===== src/rtl/pop_qq_sequencer_pkg.sv =====
// Shared encodings for the POP/PUSH qq datapath: register byte selects,
// register-pair field values and the sequencer state type.
package pop_qq_sequencer_pkg;

   localparam logic [2:0] REG_B = 3'd0;
   localparam logic [2:0] REG_C = 3'd1;
   localparam logic [2:0] REG_D = 3'd2;
   localparam logic [2:0] REG_E = 3'd3;
   localparam logic [2:0] REG_H = 3'd4;
   localparam logic [2:0] REG_L = 3'd5;
   localparam logic [2:0] REG_F = 3'd6;
   localparam logic [2:0] REG_A = 3'd7;

   localparam logic [1:0] QQ_BC = 2'b00;
   localparam logic [1:0] QQ_DE = 2'b01;
   localparam logic [1:0] QQ_HL = 2'b10;
   localparam logic [1:0] QQ_AF = 2'b11;

   typedef enum logic [1:0] {
      IDLE  = 2'd0,
      RD_LO = 2'd1,
      RD_HI = 2'd2,
      FIN   = 2'd3
   } pop_state_t;

endpackage


===== src/rtl/pop_qq_sequencer_if.sv =====
// Decoder / memory / register-file bundle of the POP qq sequencer.
// slave is the sequencer side, master is the surrounding core.
interface pop_qq_sequencer_if #(
   parameter int ADDR_W = 16,
   parameter int DATA_W = 8
);
   logic              start;
   logic [1:0]        qq;
   logic [ADDR_W-1:0] sp_in;
   logic [DATA_W-1:0] mem_rdata;
   logic              mem_ready;
   logic              mem_rd;
   logic [ADDR_W-1:0] mem_addr;
   logic              wr_en;
   logic [2:0]        wr_sel;
   logic [DATA_W-1:0] wr_data;
   logic              sp_we;
   logic [ADDR_W-1:0] sp_out;
   logic              busy;
   logic              op_done;

   modport master (
      output start, qq, sp_in, mem_rdata, mem_ready,
      input  mem_rd, mem_addr, wr_en, wr_sel, wr_data, sp_we, sp_out, busy, op_done
   );

   modport slave (
      input  start, qq, sp_in, mem_rdata, mem_ready,
      output mem_rd, mem_addr, wr_en, wr_sel, wr_data, sp_we, sp_out, busy, op_done
   );
endinterface


===== src/rtl/pop_qq_regsel.sv =====
// Maps a qq register-pair field and byte phase to a register-file byte select.
// Purely combinational; shared with the PUSH path.
module pop_qq_regsel
   import pop_qq_sequencer_pkg::*;
(
   input  logic [1:0] qq,
   input  logic       hi,
   output logic [2:0] sel
);

   always_comb begin
      sel = REG_B;
      unique case (qq)
         QQ_BC: sel = hi ? REG_B : REG_C;
         QQ_DE: sel = hi ? REG_D : REG_E;
         QQ_HL: sel = hi ? REG_H : REG_L;
         QQ_AF: sel = hi ? REG_A : REG_F;
         default: sel = REG_B;
      endcase
   end

endmodule


===== src/rtl/pop_qq_sequencer.sv =====
// POP qq executor: two stack reads (low at SP, high at SP+1), register writes, SP+2.
// Latency start->op_done is 3 cycles plus memory wait states; start is ignored while busy.
module pop_qq_sequencer
   import pop_qq_sequencer_pkg::*;
#(
   parameter int ADDR_W = 16,
   parameter int DATA_W = 8
) (
   input logic               CLK,
   input logic               notReset,
   pop_qq_sequencer_if.slave bus
);

   localparam logic [ADDR_W-1:0] SP_ONE = ADDR_W'(1);

   pop_state_t        state;
   logic [ADDR_W-1:0] sp_r;
   logic [ADDR_W-1:0] sp_inc;
   logic [1:0]        qq_r;
   logic [2:0]        sel;
   logic              mem_rd;
   logic              wr_en;
   logic [2:0]        wr_sel;
   logic [DATA_W-1:0] wr_data;
   logic              sp_we;
   logic [ADDR_W-1:0] sp_out;
   logic              busy;
   logic              op_done;

   // SP wraps naturally modulo 2^ADDR_W
   assign sp_inc = sp_r + SP_ONE;

   pop_qq_regsel u_regsel (
      .qq  (qq_r),
      .hi  (state == RD_HI),
      .sel (sel)
   );

   always_ff @(posedge CLK or negedge notReset) begin
      if (!notReset) begin
         state   <= IDLE;
         sp_r    <= '0;
         qq_r    <= '0;
         mem_rd  <= 1'b0;
         wr_en   <= 1'b0;
         wr_sel  <= '0;
         wr_data <= '0;
         sp_we   <= 1'b0;
         sp_out  <= '0;
         busy    <= 1'b0;
         op_done <= 1'b0;
      end else begin
         wr_en   <= 1'b0;
         sp_we   <= 1'b0;
         op_done <= 1'b0;
         unique case (state)
            IDLE: begin
               if (bus.start) begin
                  sp_r   <= bus.sp_in;
                  qq_r   <= bus.qq;
                  mem_rd <= 1'b1;
                  busy   <= 1'b1;
                  state  <= RD_LO;
               end
            end
            RD_LO, RD_HI: begin
               if (bus.mem_ready) begin
                  wr_en   <= 1'b1;
                  wr_sel  <= sel;
                  wr_data <= bus.mem_rdata;
                  sp_r    <= sp_inc;
                  sp_we   <= 1'b1;
                  sp_out  <= sp_inc;
                  if (state == RD_HI) begin
                     mem_rd  <= 1'b0;
                     op_done <= 1'b1;
                     state   <= FIN;
                  end else begin
                     state <= RD_HI;
                  end
               end
            end
            FIN: begin
               busy  <= 1'b0;
               state <= IDLE;
            end
            default: state <= IDLE;
         endcase
      end
   end

   // Read address is the live stack pointer; it only moves when a read completes
   assign bus.mem_rd   = mem_rd;
   assign bus.mem_addr = sp_r;
   assign bus.wr_en    = wr_en;
   assign bus.wr_sel   = wr_sel;
   assign bus.wr_data  = wr_data;
   assign bus.sp_we    = sp_we;
   assign bus.sp_out   = sp_out;
   assign bus.busy     = busy;
   assign bus.op_done  = op_done;

endmodule


===== src/flat_wrapper.sv =====
// flat-port wrapper written by rule: the top's interface ports become plain ports
module pop_qq_sequencer_flat import pop_qq_sequencer_pkg::*;
#(
   parameter int ADDR_W = 16,
   parameter int DATA_W = 8
)
  (CLK, notReset, bus_start, bus_qq, bus_sp_in, bus_mem_rdata, bus_mem_ready, bus_mem_rd, bus_mem_addr, bus_wr_en, bus_wr_sel, bus_wr_data, bus_sp_we, bus_sp_out, bus_busy, bus_op_done);
  pop_qq_sequencer_if #(.ADDR_W(ADDR_W), .DATA_W(DATA_W)) bus_i ();
  input logic CLK;
  input logic notReset;
  input wire logic [$bits(bus_i.start)-1:0] bus_start;
  input wire logic [$bits(bus_i.qq)-1:0] bus_qq;
  input wire logic [$bits(bus_i.sp_in)-1:0] bus_sp_in;
  input wire logic [$bits(bus_i.mem_rdata)-1:0] bus_mem_rdata;
  input wire logic [$bits(bus_i.mem_ready)-1:0] bus_mem_ready;
  output wire logic [$bits(bus_i.mem_rd)-1:0] bus_mem_rd;
  output wire logic [$bits(bus_i.mem_addr)-1:0] bus_mem_addr;
  output wire logic [$bits(bus_i.wr_en)-1:0] bus_wr_en;
  output wire logic [$bits(bus_i.wr_sel)-1:0] bus_wr_sel;
  output wire logic [$bits(bus_i.wr_data)-1:0] bus_wr_data;
  output wire logic [$bits(bus_i.sp_we)-1:0] bus_sp_we;
  output wire logic [$bits(bus_i.sp_out)-1:0] bus_sp_out;
  output wire logic [$bits(bus_i.busy)-1:0] bus_busy;
  output wire logic [$bits(bus_i.op_done)-1:0] bus_op_done;
  assign bus_i.start = bus_start;
  assign bus_i.qq = bus_qq;
  assign bus_i.sp_in = bus_sp_in;
  assign bus_i.mem_rdata = bus_mem_rdata;
  assign bus_i.mem_ready = bus_mem_ready;
  assign bus_mem_rd = bus_i.mem_rd;
  assign bus_mem_addr = bus_i.mem_addr;
  assign bus_wr_en = bus_i.wr_en;
  assign bus_wr_sel = bus_i.wr_sel;
  assign bus_wr_data = bus_i.wr_data;
  assign bus_sp_we = bus_i.sp_we;
  assign bus_sp_out = bus_i.sp_out;
  assign bus_busy = bus_i.busy;
  assign bus_op_done = bus_i.op_done;
  pop_qq_sequencer #(.ADDR_W(ADDR_W), .DATA_W(DATA_W)) u_core (.CLK(CLK), .notReset(notReset), .bus(bus_i));
endmodule

===== config.mk =====
export PLATFORM = asap7
export DESIGN_NAME = pop_qq_sequencer_flat
export DESIGN_NICKNAME = d
export VERILOG_FILES = /design/src/rtl/pop_qq_sequencer_pkg.sv /design/src/rtl/pop_qq_sequencer_if.sv /design/src/rtl/pop_qq_regsel.sv /design/src/rtl/pop_qq_sequencer.sv /design/src/flat_wrapper.sv
export SDC_FILE = /design/constraint.sdc
export NUM_CORES = 1
export LEC_CHECK = 0
export ABC_CLOCK_PERIOD_IN_PS = 200
export BUFFER_PORTS_ARGS = -buffer_cell BUFx4_ASAP7_75t_R
export CORE_UTILIZATION = 49
export CORNER = BC
export CTS_CLUSTER_DIAMETER = 25
export CTS_CLUSTER_SIZE = 30
export DETAILED_ROUTE_END_ITERATION = 6
export PLACE_DENSITY = 0.87
export SLEW_MARGIN = 20
export SYNTH_ARGS = -nofsm -noshare
export SYNTH_HDL_FRONTEND = slang
export SYNTH_HIERARCHICAL = 1
export SYNTH_MINIMUM_KEEP_SIZE = 0
export SYNTH_SLANG_ARGS = --single-unit

===== constraint.sdc =====
# times in ps, capacitances in fF
create_clock -name CLK -period 200 [get_ports CLK]
set_clock_uncertainty 10 [all_clocks]
set_input_delay 20 -clock CLK [delete_from_list [all_inputs] [get_ports CLK]]
set_output_delay 20 -clock CLK [all_outputs]
set_load 5 [all_outputs]

===== asap7_excerpts/config.mk =====
# Excerpt of asap7/config.mk
# The design's config.mk overrides what is set with ?=.
export DONT_USE_CELLS          = *x1p*_ASAP7* *xp*_ASAP7*
export DONT_USE_CELLS          += SDF* ICG*
export PLACE_DENSITY ?= 0.60
export MIN_ROUTING_LAYER       ?= M2
export MIN_CLK_ROUTING_LAYER   ?= M4
export MAX_ROUTING_LAYER       ?= M7

===== asap7_excerpts/tech.lef =====
# Excerpt of asap7/lef/asap7_tech_1x_201209.lef
LAYER M2
  TYPE ROUTING ;
  DIRECTION HORIZONTAL ;
  WIDTH 0.018 ;
  PITCH 0.045 0.036 ;
END M2
LAYER M3
  TYPE ROUTING ;
  DIRECTION VERTICAL ;
  PITCH 0.036 ;
  WIDTH 0.018 ;
END M3
LAYER M4
  TYPE ROUTING ;
  DIRECTION HORIZONTAL ;
  PITCH 0.048 ;
  WIDTH 0.024 ;
END M4
LAYER M5
  TYPE ROUTING ;
  DIRECTION VERTICAL ;
  PITCH 0.048 ;
  WIDTH 0.024 ;
END M5
LAYER M6
  TYPE ROUTING ;
  DIRECTION HORIZONTAL ;
  PITCH 0.064 ;
  WIDTH 0.032 ;
END M6
LAYER M7
  TYPE ROUTING ;
  DIRECTION VERTICAL ;
  PITCH 0.064 ;
  WIDTH 0.032 ;
  TYPE ROUTING ;
  DIRECTION VERTICAL ;
END M7
# Excerpt of asap7/lef/asap7sc7p5t_28_R_1x_220121a.lef
SITE asap7sc7p5t
  CLASS CORE ;
  SIZE 0.054 BY 0.270 ;
END asap7sc7p5t

===== asap7_excerpts/setRC.tcl =====
# Excerpt of asap7/setRC.tcl
# Resistance in kohm and capacitance in fF, per um of wire. Final timing uses extracted values instead.
set_layer_rc -layer M2 -resistance 4.62311E-02 -capacitance 1.84542E-01
set_layer_rc -layer M3 -resistance 3.63251E-02 -capacitance 1.53955E-01
set_layer_rc -layer M4 -resistance 2.03083E-02 -capacitance 1.89434E-01
set_layer_rc -layer M5 -resistance 1.93005E-02 -capacitance 1.71593E-01
set_layer_rc -layer M6 -resistance 1.18619E-02 -capacitance 1.76146E-01
set_layer_rc -layer M7 -resistance 1.25311E-02 -capacitance 1.47030E-01
set_wire_rc -signal -resistance 3.23151E-02 -capacitance 1.73323E-01
set_wire_rc -clock -resistance 5.13971E-02 -capacitance 1.44549E-01

===== asap7_excerpts/cells.lib =====
/* Parts of the Liberty data used for synthesis and timing (excerpt, values as in the source). It
   holds, for a selection of cell families, the type with the most total area after synthesis of the
   first run. Some cells of the worst setup path after synthesis of the first run are included.
   Delay tables are given for some arcs of that path. Further tables are examples, with their first
   few index points only. All files have the units and conditions of the first. Other cells,
   attributes and tables are omitted. */
/* asap7/lib/NLDM/asap7sc7p5t_AO_RVT_FF_nldm_211120.lib.gz */
library (asap7sc7p5t_AO_RVT_FF_nldm_211120) {
  delay_model : table_lookup;
  capacitive_load_unit (1,ff);
  leakage_power_unit : "1pW";
  time_unit : "1ps";
  voltage_unit : "1V";
  input_threshold_pct_fall : 50;
  input_threshold_pct_rise : 50;
  nom_temperature : 0;
  nom_voltage : 0.77;
  output_threshold_pct_fall : 50;
  output_threshold_pct_rise : 50;
  slew_lower_threshold_pct_fall : 10;
  slew_lower_threshold_pct_rise : 10;
  slew_upper_threshold_pct_fall : 90;
  slew_upper_threshold_pct_rise : 90;
  operating_conditions (PVT_0P77V_0C) {
    process : 1;
    temperature : 0;
    voltage : 0.77;
  }
  cell (AO21x1_ASAP7_75t_R) {
    area : 0.08748;
    leakage_power () {
      value : 82.0151;
    }
    pin (Y) {
      direction : output;
      function : "(A1 * A2) + (B)";
    }
    pin (A1) {
      direction : input;
      capacitance : 0.620008;
    }
    pin (A2) {
      direction : input;
      capacitance : 0.634173;
    }
    pin (B) {
      direction : input;
      capacitance : 0.634463;
    }
  }
}
/* asap7/lib/NLDM/asap7sc7p5t_INVBUF_RVT_FF_nldm_220122.lib.gz */
library (asap7sc7p5t_INVBUF_RVT_FF_nldm_211120) {
  lu_table_template (delay_template_7x7_x1) {
    variable_1 : input_net_transition;
    variable_2 : total_output_net_capacitance;
  }
  cell (BUFx2_ASAP7_75t_R) {
    area : 0.0729;
    leakage_power () {
      value : 86.9786;
    }
    pin (Y) {
      direction : output;
      function : "A";
    }
    pin (A) {
      direction : input;
      capacitance : 0.577042;
    }
  }
  cell (BUFx3_ASAP7_75t_R) {
    area : 0.08748;
    pin (Y) {
      direction : output;
      function : "A";
      timing () {
        related_pin : "A";
        timing_sense : positive_unate;
        timing_type : combinational;
        cell_fall (delay_template_7x7_x1) {
          index_1 ("5, 10, 20, 40, 80, 160, 320");
          index_2 ("1.44, 2.88, 5.76, 11.52, 23.04, 46.08, 92.16");
          values ( \
            "12.1753, 13.7857, 16.5021, 21.2998, 30.376, 48.2728, 83.9723", \
            "13.7892, 15.4008, 18.1104, 22.91, 31.9999, 49.9048, 85.5989", \
            "16.8735, 18.4813, 21.196, 26.0084, 35.091, 52.977, 88.6855", \
            "21.4569, 23.1935, 26.0286, 30.9357, 40.0614, 57.9568, 93.6266", \
            "27.9178, 29.7985, 32.795, 37.8172, 47.0131, 64.9496, 100.498", \
            "36.7644, 38.8452, 42.1467, 47.4446, 56.6964, 74.5096, 110.114", \
            "49.6091, 51.953, 55.6697, 61.3955, 71.0156, 88.8578, 124.479" \
          );
        }
      }
    }
    pin (A) {
      direction : input;
      capacitance : 0.693513;
    }
  }
  cell (INVx1_ASAP7_75t_R) {
    area : 0.04374;
    leakage_power () {
      value : 32.6162;
    }
    pin (Y) {
      direction : output;
      function : "!A";
    }
    pin (A) {
      direction : input;
      capacitance : 0.683716;
    }
  }
}
/* asap7/lib/NLDM/asap7sc7p5t_SIMPLE_RVT_FF_nldm_211120.lib.gz */
library (asap7sc7p5t_SIMPLE_RVT_FF_nldm_250407) {
  lu_table_template (delay_template_7x7) {
    variable_1 : input_net_transition;
    variable_2 : total_output_net_capacitance;
  }
  cell (AND3x1_ASAP7_75t_R) {
    area : 0.08748;
    cell_leakage_power : 64.4823;
    leakage_power () {
      value : 64.4823;
    }
    pin (Y) {
      direction : output;
      function : "(A * B * C)";
    }
    pin (A) {
      direction : input;
      capacitance : 0.653322;
    }
    pin (B) {
      direction : input;
      capacitance : 0.612447;
    }
    pin (C) {
      direction : input;
      capacitance : 0.645417;
    }
  }
  cell (OR5x1_ASAP7_75t_R) {
    area : 0.11664;
    pin (Y) {
      direction : output;
      function : "(A) + (B) + (C) + (D) + (E)";
      timing () {
        related_pin : "B";
        timing_sense : positive_unate;
        timing_type : combinational;
        cell_fall (delay_template_7x7) {
          index_1 ("5, 10, 20, 40, 80, 160, 320");
          index_2 ("0.72, 1.44, 2.88, 5.76, 11.52, 23.04, 46.08");
          values ( \
            "27.619, 30.7983, 35.9428, 44.4365, 59.1657, 86.4458, 139.865", \
            "28.5754, 31.7457, 36.8997, 45.3924, 60.125, 87.4072, 140.828", \
            "30.6456, 33.8186, 38.9584, 47.469, 62.2066, 89.4968, 142.914", \
            "34.6986, 37.9151, 43.0967, 51.6327, 66.4131, 93.7311, 147.138", \
            "40.9411, 44.2135, 49.5397, 58.2588, 73.3213, 100.796, 154.209", \
            "51.028, 54.4637, 59.9284, 68.7626, 83.8118, 111.597, 165.28", \
            "67.393, 71.1619, 77.0051, 86.16, 101.471, 129.184, 182.915" \
          );
        }
      }
    }
    pin (A) {
      direction : input;
      capacitance : 0.56734;
    }
    pin (B) {
      direction : input;
      capacitance : 0.522478;
    }
    pin (C) {
      direction : input;
      capacitance : 0.520474;
    }
    pin (D) {
      direction : input;
      capacitance : 0.52088;
    }
    pin (E) {
      direction : input;
      capacitance : 0.561649;
    }
  }
}
/* asap7/lib/NLDM/asap7sc7p5t_SEQ_RVT_FF_nldm_220123.lib */
library (asap7sc7p5t_SEQ_RVT_FF_nldm_220123) {
  power_lut_template (passive_power_template_7x1) {
    variable_1 : input_transition_time;
  }
  cell (DFFASRHQNx1_ASAP7_75t_R) {
    area : 0.37908;
    leakage_power () {
      value : 190.671;
    }
    pin (QN) {
      direction : output;
      function : "IQN";
    }
    pin (CLK) {
      direction : input;
      capacitance : 0.503152;
      internal_power () {
        when : "(!D * !RESETN * !SETN * !QN)";
        rise_power (passive_power_template_7x1) {
          index_1 ("5, 10");
          values ( \
            "0.3345, 0.32966" \
          );
        }
      }
    }
    pin (D) {
      direction : input;
      capacitance : 0.623429;
    }
    pin (RESETN) {
      direction : input;
      capacitance : 0.802909;
    }
    pin (SETN) {
      direction : input;
      capacitance : 1.16446;
    }
    ff (IQN,IQNN) {
      clear : "!SETN";
      clocked_on : "CLK";
      next_state : "!D";
      preset : "!RESETN";
    }
  }
}

* Cells and area after synthesis of the first run, for the excerpt's cell types *
cells by type
  library cell                   number  area of all instances (um2)
  DFFASRHQNx1                    51      19.333
  AO21x1                         42      3.674
  INVx1                          55      2.406
  AND3x1                         26      2.274
  BUFx2                          18      1.312
  BUFx3                          4       0.350
  OR5x1                          2       0.233
  types not in the excerpt (25)  99      10.541
  all cells                      297     40.124

* Slew, load and delay along the worst setup path after synthesis of the first run *
OpenSTA, ideal clock, no wires.

launch
  path type = reg-to-reg
  clock arrival at the launching flip-flop = 0.0 ps

arc by arc
  library cell  timing arc  edge in and out  slew at the input (ps)  fanout  load (fF)  cell delay (ps)
  DFFASRHQNx1   CLK -> QN   rise -> fall     0.0                     6       4.75       51.5
  OR5x1         B -> Y      fall -> fall     35.7                    3       1.92       38.8
  BUFx3         A -> Y      fall -> fall     18.1                    10      6.63       21.3
  OR3x1         C -> Y      fall -> fall     14.3                    4       2.89       28.2
  OR2x2         B -> Y      fall -> fall     19.4                    2       2.48       22.3
  OAI22x1       B1 -> Y     fall -> rise     10.7                    1       0.61       10.1
  AO22x2        B1 -> Y     rise -> rise     20.2                    1       0.62       17.0

at the end point
  arrival = 189.2 ps
  required time = 175.3 ps
  path slack = -14.0 ps

==> impl_metrics.csv, run 1 <==
group,metric,value,unit
status,run_status,"finished, violations left",
status,violations,"setup timing",
routing,vias,3437,
setup_path,arrival,227,ps
floorplan,initial_core_util,49.9,%
synthesis,syn_inst,297,
global_routing,grt_max_degree,52,
power,p_leak,31.2,nW
global_routing,grt_pass1_wl,1.51,mm
global_routing,overflow,0,
layout,syn2layout_area_growth,43.5,%
job,drv_cap,0,
place,placed_area,53.3,sq um
layout,multi_input_area,16.6,sq um
routing,drc,0,
floorplan,die_h,11.0,microns
layout,post-route-util,71.7,%
setup_path,start_kind,"flop",
routing,totalWireLength,921,microns
synthesis,syn-cell-area,40.1,sq um
power,swShare,43.3,%
worst_hold_path,hp-class,"primary input to flop",
global_routing,m2_usage,19.4,%
timing,setup_tns,-43.3,ps
cts,cts.path.max_buffers,2,
timing,min_period,206,ps
routing,detail_route.wl_per_cell,1.67,microns
power,ir_drop,0.0139,V
timing,fin_crit_sh,103,%
floorplan,die-area,122,sq um
setup_path,worstPathMaxFanout,6,
floorplan,io_pins,78,
layout,num-fill-cells,391,
cts,cts_buffers,5,
setup_path,crit_path_cell_trace,"OR5x1, BUFx3, OR3x1, AND2x2, OAI21x1, OA211x2",
synthesis,seq_area_frac_synth,48.2,%
place,io_buffers,77,
timing,rsz0062_at_grt,"yes",
routing,drtIter0Drc,121,
cts,htree_levels,2,
global_routing,grt-busiest-layer,"M3",
floorplan,fp-row-count,33,
power,clock_power_share,7.0,%
timing,slew_headroom,42.4,%
place,placed_cells,500,
timing,hold_violations,0,
timing,layout_setup_ws,-6.41,ps
layout,final_common_cell,"BUFx4",
layout,diodes,0,
place,post-place-ws,-2.81,ps
power,p_int,1.68,mW
synthesis,synth_area_per_cell,0.135,sq um
cts,clkLatencyLatePin,43,ps
timing,hold_ws,1.18,ps
synthesis,ys_top_cells_by_area,"DFFASRHQNx1, AO21x1, INVx1",
synthesis,ys_warn_count,34,
synthesis,ys_ff_latch,51,
power,power,2.95,mW
layout,ff_latch_area,19.3,sq um
place,gp_congestion,0.534,
setup_path,slowest_stage,"DFFASRHQNx1",
layout,final_area,57.6,sq um
global_routing,use_m4,2.53,%
routing,ant_nets,0,
layout,nets,515,
floorplan,die_w,11.0,microns
global_routing,grt_usage,9.38,%
timing,clock.fmax,4.84,GHz
setup_path,crit_type,"flop to flop",
cts,cts.clk_slew.worst_paths,35,ps
power,p_switching,1.28,mW
power,comb_power_share,67.3,%
timing,setup_viol,11,
cts,cts_root_buf,"BUFx2",
setup_path,required,220,ps
setup_path,slowest_delay,48,ps
global_routing,grt_pass1_vias,3379,
setup_path,end_kind,"flop",
layout,final_cell_mix,"BUFx4, INVx1, DFFASRHQNx1, TIEHIx1, AO21x1",
place,dpl.hpwl,667,microns
floorplan,core_area,80.4,sq um
routing,vias_per_cell,6.23,
timing,final-max-slew-violation-count,0,
cts,cts_tree,"done",
power,p_per_area,51300,mW/mm^2
synthesis,yosysTopAreaCellShare,48.2,%
routing,dr.pass1.iters,4,
layout,drive_above_1_share,41.4,%
cts,clock-sinks,51,
synthesis,synth_area_leader_cell,"DFFASRHQNx1",
layout,instances_no_fill,552,
worst_hold_path,hold_depth,4,
power,power_frac_seq,25.7,%
setup_path,r2r_cells,6,
synthesis,ys_types,32,
global_routing,m3_usage,20.0,%
timing,tightest_slew,184,ps
-- area by class of cell --
type / instances / share of cell area (%)
Sequential cell: 51 / 33.6
Inverter: 56 / 4.30
Tie cell: 51 / 3.87
Clock inverter: 2 / 0.304
Clock buffer: 6 / 1.04
Timing Repair Buffer: 154 / 24.7
Tap cell: 66 / 3.34
Multi-Input combinational cell: 166 / 28.9
-- path summary, 6_finish.rpt --
check	start	endpoint	slack, ps
min in group asynchronous	notReset	u_core/bus.sp_out[11]	14
worst max register to register	u_core/bus.mem_addr[3]	u_core/bus.mem_addr[12]	-6
max in group asynchronous	notReset	u_core/bus.sp_out[0]	116
worst min register to register	u_core/bus.mem_rd	u_core/bus.mem_rd	29
worst min-delay path	bus_mem_rdata[0]	u_core/bus.wr_data[0]	1
worst max-delay path	u_core/bus.mem_addr[3]	u_core/bus.mem_addr[12]	-6
-- sequential cells by signal (all words and copies together) (netlist names) --
name	cells
u_core/state	2
u_core/bus.mem_addr	16
u_core/qq_r	2
u_core/bus.busy	1
u_core/bus.sp_out	16
u_core/bus.op_done	1
u_core/bus.wr_sel	3
u_core/bus.mem_rd	1
u_core/bus.sp_we	1
u_core/bus.wr_data	8
-- critical path: cells and delay by family, from the launching register on --
kind | cells | cell delay [ps]
flops | 1 | 48
simple gates | 3 | 86
buf+inv | 1 | 21
compound gates | 2 | 28
-- cells by family (layout without fill, tap and decap cells) --
family / count (synthesis) / in the layout / synth area share (%)
AOI/OAI and AO/OA: 79 / 79 / 20.5
and+or+nand+nor: 81 / 81 / 18.1
buffers and inverters: 79 / 218 / 10.6
other: 1 / 51 / 0.109
xor gates and xnor gates: 6 / 6 / 2.47
DFF: 51 / 51 / 48.2
-- power groups by stage --
stage | Clock [mW] | Combinational, mW | Sequential (mW)
2_1_floorplan | 0 | 1.39 | 0.791
3_3_place_gp | 0 | 1.90 | 0.769
3_5_place_dp | 0 | 1.92 | 0.774
4_1_cts | 0.208 | 1.97 | 0.758
5_1_grt | 0.217 | 2.06 | 0.769
6_report | 0.206 | 1.99 | 0.759
-- Yosys cell counts, drive strengths merged --
cell type,count
AND2,9
AND3,26
AND4,1
AO21,42
AO22,4
AO221,1
AO32,1
AOI21,2
AOI22,5
BUF,23
DFFASRHQN,51
INV,56
NAND2,13
NOR2,7
OA21,8
OA211,3
OA22,1
OAI21,10
OAI22,2
OR2,8
OR3,11
OR4,4
OR5,2
TIEHI,1
XNOR2,5
XOR2,1
-- what timing repair did --
item	4_1_cts	5_1_grt
hold endpoints to repair	78	0
hold buffers	34	0
pin swaps	9	9
resized for setup	3	2
endpoints found under the setup margin	15	23
setup buffers	5	5
-- layer usage --
| metal | up-vias | wire length (microns) | share of wire, % |
|---|---|---|---|
| M6 | 0 | 0 | 0 |
| M1 | 1283 | - | - |
| M4 | 68 | 103 | 11 |
| M5 | 0 | 60 | 6.5 |
| M2 | 1791 | 295 | 32 |
| M7 | - | 0 | 0 |
| M3 | 295 | 461 | 50 |
Power figures use the tool's default switching activity.
==> run 2: changes to the inputs <==
--- a/config.mk
+++ b/config.mk
@@ -5,14 +5,15 @@
 export SDC_FILE = /design/constraint.sdc
 export NUM_CORES = 1
 export LEC_CHECK = 0
-export ABC_CLOCK_PERIOD_IN_PS = 200
+export ABC_CLOCK_PERIOD_IN_PS = 255
 export BUFFER_PORTS_ARGS = -buffer_cell BUFx4_ASAP7_75t_R
-export CORE_UTILIZATION = 49
+export CORE_UTILIZATION = 50
 export CORNER = BC
+export CTS_BUF_LIST = BUFx4_ASAP7_75t_R BUFx8_ASAP7_75t_R
 export CTS_CLUSTER_DIAMETER = 25
 export CTS_CLUSTER_SIZE = 30
 export DETAILED_ROUTE_END_ITERATION = 6
-export PLACE_DENSITY = 0.87
+export PLACE_DENSITY = 0.85
 export SLEW_MARGIN = 20
 export SYNTH_ARGS = -nofsm -noshare
 export SYNTH_HDL_FRONTEND = slang
==> constraint.sdc (replaced) <==
# times in ps, capacitances in fF
create_clock -name CLK -period 255 [get_ports CLK]
set_clock_uncertainty 10 [all_clocks]
set_input_delay 25.5 -clock CLK [delete_from_list [all_inputs] [get_ports CLK]]
set_output_delay 25.5 -clock CLK [all_outputs]
set_load 5 [all_outputs]
==> run 2 against run 1 <==
Compared with the run above: the flow finishes with violations (hold timing); final cell count fell by 8.9%; total power fell by 26%; sequential cell count did not move; critical endpoint is now u_core/bus.mem_addr[13]; routed wire length fell by 7.6%; critical path depth fell by 1; utilization fell by 2.2 points; via count fell by 6.9%; global-route usage fell by 0.51 points; die area fell by 1.6%.
==> impl_metrics.csv, run 2 (synthesis results as in run 1) <==
group,metric,value,unit
status,run_status,"finished, violations left",
status,violations,"hold timing",
layout,diodes,0,
timing,rsz0062_at_grt,"no",
setup_path,cp-startpoint,"u_core/state[1]",
setup_path,slowest_stage,"DFFASRHQNx1",
cts,cts_tree,"done",
routing,wl_m2,285,microns
cts,htree_levels,2,
power,clock_power_share,7.2,%
cts,cts.clk_slew.worst_paths,21,ps
setup_path,slowest_delay,60,ps
setup_path,crit_path_cell_trace,"XOR2x2, NAND2x1, INVx2, AO32x1, AOI21x1",
power,p_int,1.24,mW
floorplan,die_w,11.0,microns
timing,setup_viol,0,
timing,fin_crit_sh,93.2,%
place,gp_congestion,0.522,
timing,final-max-slew-violation-count,0,
routing,wl_m4,86,microns
layout,final_common_cell,"BUFx4",
worst_hold_path,hp-class,"primary input to flop",
setup_path,critPathCapture,"u_core/bus.mem_addr[13]",
routing,dr.pass1.iters,4,
routing,drtIter0Drc,76,
layout,final_cell_mix,"BUFx4, INVx1, DFFASRHQNx1, TIEHIx1, AO21x1",
layout,drive_above_1_share,34.2,%
setup_path,required,274,ps
power,power_frac_seq,28.1,%
timing,hold_violations,1,
setup_path,end_kind,"flop",
cts,cts.path.max_buffers,2,
routing,ant_nets,0,
routing,vias,3201,
layout,syn2layout_area_growth,33.2,%
global_routing,grt_max_degree,48,
power,swShare,43.7,%
power,p_leak,26.9,nW
global_routing,grt_usage,8.87,%
timing,setup_tns,0,ps
place,io_buffers,77,
floorplan,fp-row-count,32,
routing,drc,0,
cts,hold_buffers,20,
setup_path,crit_type,"flop to flop",
floorplan,core_area,77.0,sq um
power,p_switching,0.962,mW
cts,clkLatencyLatePin,44,ps
global_routing,overflow,0,
routing,detail_route.wl_per_cell,1.69,microns
routing,vias_per_cell,6.36,
cts,postCtsSetupRepairBufs,0,
setup_path,worstPathMaxFanout,18,
setup_path,r2r_slack,17,ps
cts,clock-sinks,51,
floorplan,io_pins,78,
cts,cts_buffers,5,
setup_path,start_kind,"flop",
place,dpl.hpwl,631,microns
setup_path,r2r_end,"u_core/bus.mem_addr[13]",
timing,min_period,238,ps
power,power,2.20,mW
routing,totalWireLength,851,microns
timing,clock.fmax,4.21,GHz
setup_path,r2r-start,"u_core/state[1]",
cts,cts_root_buf,"BUFx4",
timing,slew_headroom,65.3,%
layout,num-fill-cells,435,
global_routing,grt_pass1_wl,1.39,mm
cts,ctsResizeCount,0,
setup_path,arrival,256,ps
floorplan,initial_core_util,52.1,%
layout,nets,469,
power,ir_drop,0.00922,V
power,comb_power_share,64.7,%
setup_path,r2r_cells,5,
job,drv_cap,0,
floorplan,die-area,120,sq um
timing,hold_ws,-0.0578,ps
timing,tightest_slew,111,ps
routing,m3WireLength,430,microns
floorplan,die_h,11.0,microns
global_routing,grt_pass1_vias,3127,
power,p_per_area,41200,mW/mm^2
==> run 2: worst max-delay path, delay by kind of cell, from the launching register on <==
kind | cells | cell delay, ps
simple gates | 1 | 30
compound gates | 2 | 45
buf+inv | 1 | 33
flops | 1 | 60
xor+xnor | 1 | 43
==> run 2: area by class of cell <==
cell class / count / area (sq um) / share of cell area (%)
repair buffers: 108 / 10.3 / 19.3
flip-flops and latches: 51 / 19.3 / 36.2
clock inverters: 1 / 0.0583 / 0.109
clock buffers: 6 / 0.685 / 1.28
tie cells: 51 / 2.23 / 4.17
multi-input cells: 166 / 16.5 / 30.8
inverters: 56 / 2.46 / 4.61
well taps: 64 / 1.87 / 3.49
==> run 2: through the flow <==
step	hold slack, ps	utilization [%]	cells	cell area [sq um]	worst slack [ps]
after detailed placement	28.5	66.6	476	51.2	23.2
after global placement	28.2	66.6	476	51.2	25.5
final	-0.0578	69.4	503	53.5	17.4
after global routing	0.295	69.4	503	53.5	10.2
after CTS	0.652	69.4	503	53.5	19.3
after floorplan	-1.40	-	347	42.3	41.0
==> run 2: routing by layer <==
metal / track usage, % / share of wire, % / vias to the layer above
M7: 0 / 0 / -
M2: 18.2 / 33 / 1735
M5: 3.73 / 5.6 / 0
M3: 18.7 / 51 / 224
M1: - / - / 1190
M6: 0 / 0 / 0
M4: 2.63 / 10 / 52
==> run 2: power by group through the flow <==
stage	registers [mW]	clock network [mW]	logic, mW
5_1_grt	0.627	0.166	1.48
6_report	0.619	0.158	1.42
3_5_place_dp	0.628	0	1.42
2_1_floorplan	0.621	0	1.08
4_1_cts	0.619	0.159	1.43
3_3_place_gp	0.624	0	1.40
==> run 2: worst min-delay path by stage <==
stage / startpoint / to / slack [ps] / depth (start not counted)
floorplan: notReset / u_core/bus.busy / -1 / 0
finish: bus_sp_in[7] / u_core/bus.mem_addr[7] / -0.06 / 4
global route: bus_sp_in[7] / u_core/bus.mem_addr[7] / 0.3 / 4
CTS: bus_sp_in[7] / u_core/bus.mem_addr[7] / 0.7 / 4
global placement: u_core/bus.mem_rd / u_core/bus.mem_rd / 28 / 1
detailed placement: u_core/bus.sp_out[9] / u_core/bus.sp_out[9] / 28 / 1
==> run 3: changes to the inputs <==
--- a/config.mk
+++ b/config.mk
@@ -6,7 +6,7 @@
 export NUM_CORES = 1
 export LEC_CHECK = 0
 export ABC_CLOCK_PERIOD_IN_PS = 255
-export BUFFER_PORTS_ARGS = -buffer_cell BUFx4_ASAP7_75t_R
+export BUFFER_PORTS_ARGS = -buffer_cell BUFx2_ASAP7_75t_R
 export CORE_UTILIZATION = 50
 export CORNER = BC
 export CTS_BUF_LIST = BUFx4_ASAP7_75t_R BUFx8_ASAP7_75t_R
==> run 3 against run 2 <==
Compared with the run above: the run now ends clean; register-to-register slack improved by 4 ps; hold slack improved by 1.7 ps; count of clock-buffer cells in the layout is the same; sequential power about the same; combinational power shrank 6%; via count decreased by 1.0%; critical path depth increased by 1; clock power about the same; final area shrank 2.9%; sequential cell count unchanged; critical path type unchanged; largest cell class unchanged; highest routed layer unchanged.
==> impl_metrics.csv, run 3 (synthesis results as in run 1) <==
group,metric,value,unit
global_routing,grt_usage,8.86,%
timing,hold_ws,1.64,ps
global_routing,grt_pass1_vias,3126,
routing,detail_route.wl_per_cell,1.67,microns
cts,postCtsSetupRepairBufs,0,
routing,totalWireLength,858,microns
cts,clkLatencyLatePin,44,ps
power,swShare,45.7,%
floorplan,initial_core_util,52.1,%
cts,htree_levels,2,
setup_path,slowest_stage,"DFFASRHQNx1",
global_routing,grt_max_degree,52,
routing,wl_m4,83,microns
cts,cts_root_buf,"BUFx4",
power,p_per_area,40600,mW/mm^2
cts,clock-sinks,51,
cts,hold_buffers,31,
floorplan,die_h,11.0,microns
floorplan,die_w,11.0,microns
layout,nets,479,
layout,diodes,0,
power,power,2.11,mW
power,p_switching,0.964,mW
layout,drive_above_1_share,35.6,%
timing,clock.fmax,4.27,GHz
routing,wl_m2,299,microns
timing,tightest_slew,175,ps
timing,final-max-slew-violation-count,0,
layout,post-route-util,67.4,%
setup_path,crit_family,"simple AND/OR/NAND/NOR gates",
power,ir_drop,0.00863,V
timing,slew_headroom,45.2,%
setup_path,r2r_end,"u_core/bus.mem_addr[11]",
floorplan,core_area,77.0,sq um
routing,ant_nets,0,
cts,cts.path.max_buffers,2,
routing,vias_per_cell,6.18,
place,dpl.hpwl,618,microns
power,p_int,1.14,mW
timing,fin_crit_sh,91.8,%
setup_path,r2r_slack,21,ps
global_routing,grt_pass1_wl,1.39,mm
routing,drc,0,
routing,m3WireLength,428,microns
routing,vias,3169,
layout,final_cell_mix,"BUFx2, INVx1, DFFASRHQNx1, TIEHIx1, AO21x1",
timing,hold_violations,0,
cts,ctsResizeCount,0,
setup_path,crit_type,"flop to flop",
timing,min_period,234,ps
job,drv_cap,0,
status,run_status,"complete, no violations",
global_routing,overflow,0,
setup_path,slowest_delay,51,ps
place,io_buffers,77,
power,p_leak,24.7,nW
setup_path,r2r-start,"u_core/bus.mem_addr[2]",
cts,cts_buffers,5,
power,power_frac_seq,29.3,%
setup_path,critPathBufInv,1,
worst_hold_path,hp-class,"primary input to asynchronous set/reset pin",
floorplan,fp-row-count,32,
power,comb_power_share,63.1,%
timing,rsz0062_at_grt,"no",
place,placed_area,48.9,sq um
floorplan,die-area,120,sq um
cts,cts_tree,"done",
setup_path,cp.depth,6,
timing,setup_tns,0,ps
layout,final_common_cell,"BUFx2",
setup_path,end_kind,"flop",
setup_path,worstPathMaxFanout,8,
layout,final_area,51.9,sq um
place,gp_congestion,0.517,
setup_path,r2r_cells,6,
routing,drtIter0Drc,84,
setup_path,start_kind,"flop",
setup_path,crit_path_cell_trace,"OR5x1, BUFx3, OR4x1, OAI21x1, AO221x1, OA21x2",
setup_path,required,277,ps
routing,dr.pass1.iters,4,
cts,cts.clk_slew.worst_paths,19,ps
floorplan,io_pins,78,
setup_path,arrival,256,ps
power,clock_power_share,7.6,%
timing,setup_viol,0,
layout,syn2layout_area_growth,29.4,%
-- run 3: changes by cell type in the layout (fill, tap and decap cells not counted), sizes merged --
| cell | delta |
|---|---|
| BUF | +10 |
-- run 3: area by class of cell --
class,instances,area (sq um)
clock buffers,6,0.685
clock inverters,1,0.0583
fillers,430,25.1
inverters,56,2.46
multi-input cells,166,16.5
flip-flops and latches,51,19.3
well taps,64,1.87
tie cells,51,2.23
repair buffers,118,8.81
-- run 3: worst max path at each step --
stage,start,end
6_report,u_core/bus.mem_addr[2],u_core/bus.mem_addr[11]
5_1_grt,u_core/bus.mem_addr[2],u_core/bus.mem_addr[11]
4_1_cts,u_core/bus.mem_addr[2],u_core/bus.mem_addr[11]
3_5_place_dp,u_core/bus.mem_addr[2],u_core/bus.mem_addr[11]
3_3_place_gp,u_core/bus.mem_addr[2],u_core/bus.mem_addr[11]
2_1_floorplan,u_core/bus.mem_addr[1],u_core/bus.mem_addr[7]
-- run 3: stage by stage --
| stage | setup slack (ps) | cells |
|---|---|---|
| floorplan | 41.0 | 347 |
| global placement | 29.2 | 475 |
| detailed placement | 25.4 | 475 |
| CTS | 23.0 | 513 |
| global route | 16.1 | 513 |
| finish | 20.9 | 513 |
-- run 3: power by group through the flow --
stage | Combinational [mW] | Clock, mW | Sequential (mW)
2_1_floorplan | 1.08 | 0 | 0.621
3_3_place_gp | 1.30 | 0 | 0.625
3_5_place_dp | 1.32 | 0 | 0.627
4_1_cts | 1.33 | 0.161 | 0.618
5_1_grt | 1.38 | 0.167 | 0.626
6_report | 1.33 | 0.160 | 0.618
-- run 3: per-layer routing --
layer  up-vias  track usage [%]  part of all wire [%]
M4          53             2.53                   9.7
M5           0             3.83                   5.5
M2        1680             18.6                    35
M6           0                0                     0
M7           -                0                     0
M3         226             18.3                    50
M1        1210                -                     -
-- run 3: worst reg2reg max path: cells and delay by family, from the launching register on --
kind	cells	stage delay (ps)
flip-flops	1	51
AO/OA/AOI/OAI	3	51
AND/OR/NAND/NOR	2	87
buffers and inverters	1	24
